## src/rtl/onehot_run_detector.sv

```systemverilog
// One-hot Moore FSM that flags a run of RUN_LEN equal samples (all-0 or all-1) on w.
// It also provides run length, a saturating match counter and recovery from illegal states.
module onehot_run_detector #(
  parameter int unsigned RUN_LEN = 2,
  parameter int unsigned CNT_W   = 8,
  parameter int unsigned NS      = 2 * RUN_LEN + 1,
  parameter int unsigned LW      = $clog2(RUN_LEN + 1)
) (
  input  logic             clk,
  input  logic             reset,
  input  logic             en,
  input  logic             w,
  input  logic             mode,
  output logic             z,
  output logic             zero_run,
  output logic             one_run,
  output logic [LW-1:0]    run_len,
  output logic [NS-1:0]    state,
  output logic             state_err,
  output logic [CNT_W-1:0] match_count
);

  localparam int unsigned ZN = RUN_LEN;
  localparam int unsigned O1 = RUN_LEN + 1;
  localparam int unsigned ON = 2 * RUN_LEN;
  localparam logic [NS-1:0] StIdle = {{(NS - 1){1'b0}}, 1'b1};

  logic [NS-1:0]    state_q, state_d, step_st;
  logic [CNT_W-1:0] count_q, count_d;
  logic             any_z, any_o, completes;

  // State register
  always_ff @(posedge clk) begin
    if (!reset) begin
      state_q <= StIdle;
      count_q <= '0;
    end else begin
      state_q <= state_d;
      count_q <= count_d;
    end
  end

  // Next-state logic
  always_comb begin
    step_st = '0;
    any_z   = |state_q[ZN:1];
    any_o   = |state_q[ON:O1];

    step_st[1] = ~w & (state_q[0] | any_o | (state_q[ZN] & mode));
    for (int k = 2; k < int'(RUN_LEN); k++) begin
      step_st[k] = ~w & state_q[k-1];
    end
    step_st[ZN] = ~w & (state_q[ZN-1] | (state_q[ZN] & ~mode));

    step_st[O1] = w & (state_q[0] | any_z | (state_q[ON] & mode));
    for (int k = 2; k < int'(RUN_LEN); k++) begin
      step_st[RUN_LEN+k] = w & state_q[RUN_LEN+k-1];
    end
    step_st[ON] = w & (state_q[ON-1] | (state_q[ON] & ~mode));

    if (state_err) begin
      state_d = StIdle;
    end else if (en) begin
      state_d = step_st;
    end else begin
      state_d = state_q;
    end

    // Only entering a full-run state counts; the saturating self-loop does not.
    completes = en & ~state_err &
                ((step_st[ZN] & ~state_q[ZN]) | (step_st[ON] & ~state_q[ON]));
    if (completes && (count_q != {CNT_W{1'b1}})) begin
      count_d = count_q + 1'b1;
    end else begin
      count_d = count_q;
    end
  end

  // Output decode
  always_comb begin
    state_err = ($countones(state_q) != 1);
    run_len   = '0;
    for (int k = 1; k <= int'(RUN_LEN); k++) begin
      if (state_q[k] || state_q[RUN_LEN+k]) begin
        run_len = run_len | LW'(k);
      end
    end
    if (state_err) begin
      run_len = '0;
    end
    zero_run    = state_q[ZN] & ~state_err;
    one_run     = state_q[ON] & ~state_err;
    z           = zero_run | one_run;
    state       = state_q;
    match_count = count_q;
  end

endmodule

```

## config.mk

```make
export PLATFORM = ihp-sg13g2
export DESIGN_NAME = onehot_run_detector
export DESIGN_NICKNAME = d
export VERILOG_FILES = /design/src/rtl/onehot_run_detector.sv
export SDC_FILE = /design/constraint.sdc
export NUM_CORES = 1
export LEC_CHECK = 0
export ABC_AREA = 1
export BUFFER_PORTS_ARGS = -buffer_cell sg13g2_buf_4
export CAP_MARGIN = 20
export CELL_PAD_IN_SITES_DETAIL_PLACEMENT = 1
export CELL_PAD_IN_SITES_GLOBAL_PLACEMENT = 2
export CORE_MARGIN = 20
export CORE_UTILIZATION = 34
export DETAILED_ROUTE_END_ITERATION = 8
export PLACE_DENSITY = 0.87
export SYNTH_ARGS = -nofsm -noshare
export SYNTH_HDL_FRONTEND = slang
export SYNTH_SLANG_ARGS = --single-unit
```

## constraint.sdc

```tcl
create_clock -name clk -period 3.1 [get_ports clk]
set_input_delay 0.155 -clock clk [delete_from_list [all_inputs] [get_ports clk]]
set_output_delay 0.155 -clock clk [all_outputs]
set_load 0.05 [all_outputs]
```

==> results of run 1 <==
## kinds of logic after synthesis
family	count (synthesis)	share of synthesized area
xor gates and xnor gates	7	0.0703
buffers and inverters	13	0.0615
AOI/OAI and AO/OA	14	0.0903
other	1	0.00502
DFF	13	0.440
and+or+nand+nor	57	0.332
## registers in the layout, indices dropped and copies added, names as in the netlist
signal       cells
match_count      8
state            5
## worst max-delay path, cell delays in order, from the launching register on
cell	delay, ps
dfrbpq_1	270
inv_1	100
nand3_1	90
nand2_1	60
nand2_1	130
nor2_1	110
nor2_1	60
inv_1	50
buf_4	130
## layout by cell type (no fill, tap or decap), drive strengths merged
| cell type | instances |
|---|---|
| nand2 | 26 |
| nor2b | 3 |
| a21oi | 12 |
| xor2 | 1 |
| and2 | 1 |
| tiehi | 13 |
| nand3 | 15 |
| nor2 | 10 |
| dfrbpq | 13 |
| buf | 27 |
| inv | 12 |
| xnor2 | 6 |
| o21ai | 1 |
| nor3 | 1 |
| a21o | 1 |
| nand3b | 1 |
## worst paths after layout
kind	from	to	slack, ps	cells past startpoint
max	state[4]	z	1770	8
min	reset	match_count[6]	130	3
max reg2reg	match_count[2]	match_count[3]	1780	8
min reg2reg	match_count[6]	match_count[6]	360	2
## layer usage
| layer | vias to the layer above | part of all wire | global-route usage |
|---|---|---|---|
| Metal1 | 409 | - | - |
| Metal2 | 310 | 0.59 | 0.117 |
| Metal3 | 2 | 0.40 | 0.0594 |
| Metal4 | 0 | 0.0019 | 0 |
| Metal5 | - | 0 | 0 |
## where the power goes
group	total, uW	switching (uW)	internal, uW
clock network	57.8	37.2	20.5
registers	236	5.58	231
logic	75.3	49.3	26.0
total	370	92.1	277
## stage by stage
stage	hold slack, ps	instance area [um^2]	util
after floorplan	241	1530	-
after global placement	320	1850	0.473
after detailed placement	328	1850	0.473
after CTS	125	1890	0.481
after global routing	121	1890	0.481
final	130	1890	0.481
## final cells by class
cell class	count	share of cell area
Inverter	11	0.0356
Clock inverter	1	0.00289
Timing Repair Buffer	24	0.181
Clock buffer	3	0.0144
Tie cell	13	0.0500
Sequential cell	13	0.338
Multi-Input combinational cell	78	0.378
==> results.json, run 1 <==
{
  "drv_fanout": 0,
  "crit_path_end_kind": "primary output",
  "drt_iter0_markers": 22,
  "drc": 0,
  "synthFlopType": "dfrbpq_1",
  "synth.most_common_cell": "nand2_1",
  "ios": 24,
  "synth_cell_type_count": 20,
  "hold_buffers": 0,
  "drt-total-wl_um": 3110,
  "clock_path_buffers": 2,
  "hold_viol_final": 0,
  "ff_latch_area_um2": 637,
  "overflow": 0,
  "powerDensity_nw_per_um2": 196,
  "setup_ws_ps": 1770,
  "routedWlPerCell_um": 21.7,
  "grt_pass1_vias": 766,
  "grt_antenna_before_repair": 0,
  "dieArea_um2": 11100,
  "metal3_length_um": 1260,
  "wl_metal2_um": 1840,
  "antenna_left": 0,
  "synth_top_area_share": 0.440,
  "antenna_cells": 0,
  "die_w_um": 105,
  "yosysTopAreaCell": "dfrbpq_1",
  "area_growth_pct": 30.4,
  "grt_max_degree": 9,
  "core-area_um2": 3920,
  "synth_warnings": 1,
  "num_rows": 16,
  "drv_slew": 0,
  "rsz0062_at_grt": "false",
  "initial_core_util": 0.369,
  "nWellTaps": 0,
  "timing.fmax_mhz": 751,
  "max_slew_margin": 0.889,
  "first_pass_iters": 4,
  "synth_common_cells": "nand2_1, nand3_1, dfrbpq_1",
  "fin_cells": 143,
  "fin_skew_ps": 15.0,
  "cp_max_fo": 7,
  "avgSynthCellArea_um2": 13.8,
  "critPathRequiredTime_ps": 2940,
  "vias_per_cell": 5.04,
  "period_needed_ps": 1330,
  "multiInputGateArea_um2": 713,
  "cts.sinks": 13,
  "routed-via-count": 721,
  "synth_area_um2": 1450,
  "grt.total_usage": 0.0421,
  "port_buffers": 23,
  "total_power_uw": 370,
  "pre_cts_ws_ps": 1810,
  "max-vdd-ir-drop_mv": 1.80,
  "cts_buffers": 3,
  "dp.cells": 139,
  "clk_pin_slew_ps": 90,
  "critPathKind": "flip-flop to primary output",
  "htreeDepth": 1,
  "synth_area_leaders": "dfrbpq_1, nand2_1, nand3_1",
  "drive_gt1_frac": 0.259,
  "nFillCells": 289,
  "p_leak_uw": 0.122,
  "grt_pass1_wl_um": 4900,
  "cts-root-buf": "buf_2",
  "cts_tree": "built",
  "setup_tns_ps": 0,
  "place_hpwl_um": 2630,
  "finalSetupViolations": 0,
  "clk_latency_ps": 180,
  "timing.max_cap.violations": 0,
  "ys_seq_area_frac": 0.440,
  "holdCritPathClass": "input port to flip-flop",
  "dr_wl_metal4_um": 6,
  "layout.nets": 149,
  "cts.repair.resized": 0,
  "ys_ff_latch": 13,
  "cts_setup_buffers": 0,
  "syn_inst": 105,
  "worst_slew_pin_slew_ps": 277,
  "final.period_utilization": 0.430,
  "place.gp.congestion": 0.478,
  "worstPathArrival_ps": 1180,
  "die_h_um": 105,
  "status": "finished, final reports clean",
  "worstSetupStartpointType": "flip-flop"
}
No activity file was read; power rests on OpenSTA's default activity.
==> inputs of run 2 (changes only) <==
--- a/config.mk
+++ b/config.mk
@@ -11,9 +11,9 @@
 export CELL_PAD_IN_SITES_DETAIL_PLACEMENT = 1
 export CELL_PAD_IN_SITES_GLOBAL_PLACEMENT = 2
 export CORE_MARGIN = 20
-export CORE_UTILIZATION = 34
+export CORE_UTILIZATION = 28
 export DETAILED_ROUTE_END_ITERATION = 8
-export PLACE_DENSITY = 0.87
+export PLACE_DENSITY = 0.76
 export SYNTH_ARGS = -nofsm -noshare
 export SYNTH_HDL_FRONTEND = slang
 export SYNTH_SLANG_ARGS = --single-unit
==> constraint.sdc (replaced) <==
create_clock -name clk -period 1.2 [get_ports clk]
set_input_delay 0.06 -clock clk [delete_from_list [all_inputs] [get_ports clk]]
set_output_delay 0.06 -clock clk [all_outputs]
set_load 0.05 [all_outputs]
==> run 2 against run 1 <==
  * Setup slack worse by 1700 ps
  * Core utilization shrank 5.3 points
  * Sequential power grew to 2.6 times the previous value
  * Clock power grew to 3.3 times the previous value
  * Global-route usage shrank 0.35 points
  * Via count is 12% higher
  * Flip-flop and latch count did not move
  * Highest routed layer unchanged
==> results.json, run 2 (synthesized netlist as in run 1, its figures left out) <==
{
  "status": "finished, final reports clean",
  "worst_slew_pin_slew_ps": 167,
  "holdCritPathClass": "input port to flip-flop",
  "num_rows": 18,
  "clock_path_buffers": 2,
  "drc": 0,
  "hold_viol_final": 0,
  "rsz0062_at_grt": "true",
  "antenna_left": 0,
  "cts_buffers": 3,
  "dp.cells": 141,
  "grt.total_usage": 0.0387,
  "routed-via-count": 806,
  "clk_pin_slew_ps": 50,
  "grt_antenna_before_repair": 0,
  "critPathKind": "flip-flop to flip-flop",
  "clk_latency_ps": 170,
  "nWellTaps": 0,
  "p_leak_uw": 0.166,
  "routedWlPerCell_um": 21.3,
  "cts_tree": "built",
  "worstPathArrival_ps": 1180,
  "mostFrequentLayoutCells": "buf_4, nand2_1, buf_1, nand3_1, tiehi",
  "overflow": 0,
  "final.period_utilization": 0.939,
  "port_buffers": 23,
  "htreeDepth": 1,
  "powerDensity_nw_per_um2": 498,
  "worstSetupStartpointType": "flip-flop",
  "max_slew_margin": 0.933,
  "hold_buffers": 0,
  "die_h_um": 112,
  "cp_max_fo": 7,
  "area_growth_pct": 44.2,
  "vias_per_cell": 5.07,
  "drv_fanout": 0,
  "timing.fmax_mhz": 887,
  "setup_tns_ps": 0,
  "first_pass_iters": 4,
  "antenna_cells": 0,
  "critPathRequiredTime_ps": 1250,
  "drt_iter0_markers": 25,
  "largest_reg_flops": 8,
  "drive_gt1_frac": 0.365,
  "cts.sinks": 13,
  "final_common_cell": "buf_4",
  "timing.max_cap.violations": 0,
  "fin_skew_ps": 1.64,
  "place.gp.congestion": 0.499,
  "finalSetupViolations": 0,
  "dieArea_um2": 12500,
  "fin_cells": 159,
  "place_hpwl_um": 2650,
  "max-vdd-ir-drop_mv": 2.67,
  "total_power_uw": 1040,
  "initial_core_util": 0.297,
  "grt_max_degree": 9,
  "period_needed_ps": 1130,
  "ios": 24,
  "cts-root-buf": "buf_4",
  "crit_path_end_kind": "flip-flop",
  "drt-total-wl_um": 3390,
  "die_w_um": 112,
  "drv_slew": 0,
  "grt_pass1_vias": 846,
  "core-area_um2": 4870,
  "grt_pass1_wl_um": 5210,
  "layout.nets": 165
}
## run 2: area by class of cell
cell class | count | area [um^2]
sequential | 13 | 651
clock inverter | 1 | 5.44
multi-input combinational | 78 | 751
inverter | 11 | 74.4
fill | 369 | 2780
tie | 13 | 94.3
clock buffer | 3 | 43.5
timing repair buffer | 40 | 464
## run 2: worst paths after layout
check	from	cells after the start	slack [ps]	endpoint
worst max-delay path	match_count[1]	9	70	match_count[4]
worst min-delay path	reset	3	50	match_count[0]
worst max register to register	match_count[1]	9	70	match_count[4]
worst min register to register	match_count[6]	2	320	match_count[6]
## run 2: critical path, stage by stage, from the launching register on
cell	delay, ps
dfrbpq_2	220
nand3_1	130
nor2b_2	100
nand2_2	80
nor2b_2	70
nand3_1	80
buf_4	110
nand2_2	70
nand2_1	60
a21oi_1	70
## run 2: layer usage
| layer | wire length (um) | vias to the layer above | GRT usage |
|---|---|---|---|
| Metal3 | 1420 | 13 | 0.0594 |
| Metal5 | 0 | - | 0 |
| Metal1 | - | 441 | - |
| Metal4 | 57 | 0 | 0 |
| Metal2 | 1920 | 352 | 0.101 |
## run 2: per-stage QoR
stage / area (um^2) / hold WS, ps / setup WS (ps) / util
floorplan: 1580 / 146 / -88.8 / -
global placement: 1900 / 225 / 78.3 / 0.391
detailed placement: 1900 / 229 / 39.6 / 0.391
CTS: 1950 / 39.4 / 26.7 / 0.401
global route: 2080 / 43.2 / -48.4 / 0.428
finish: 2080 / 51.4 / 72.8 / 0.428
## run 2: repair_timing
action	in CTS	in global routing
setup buffers	0	14
resized for setup	0	8
setup endpoints to repair	0	12
## run 2: where the power goes
part | total (uW) | switching [uW] | internal [uW]
sequential | 621 | 14.6 | 606
clock | 192 | 97.1 | 94.9
combinational | 225 | 144 | 80.9
total | 1040 | 256 | 782
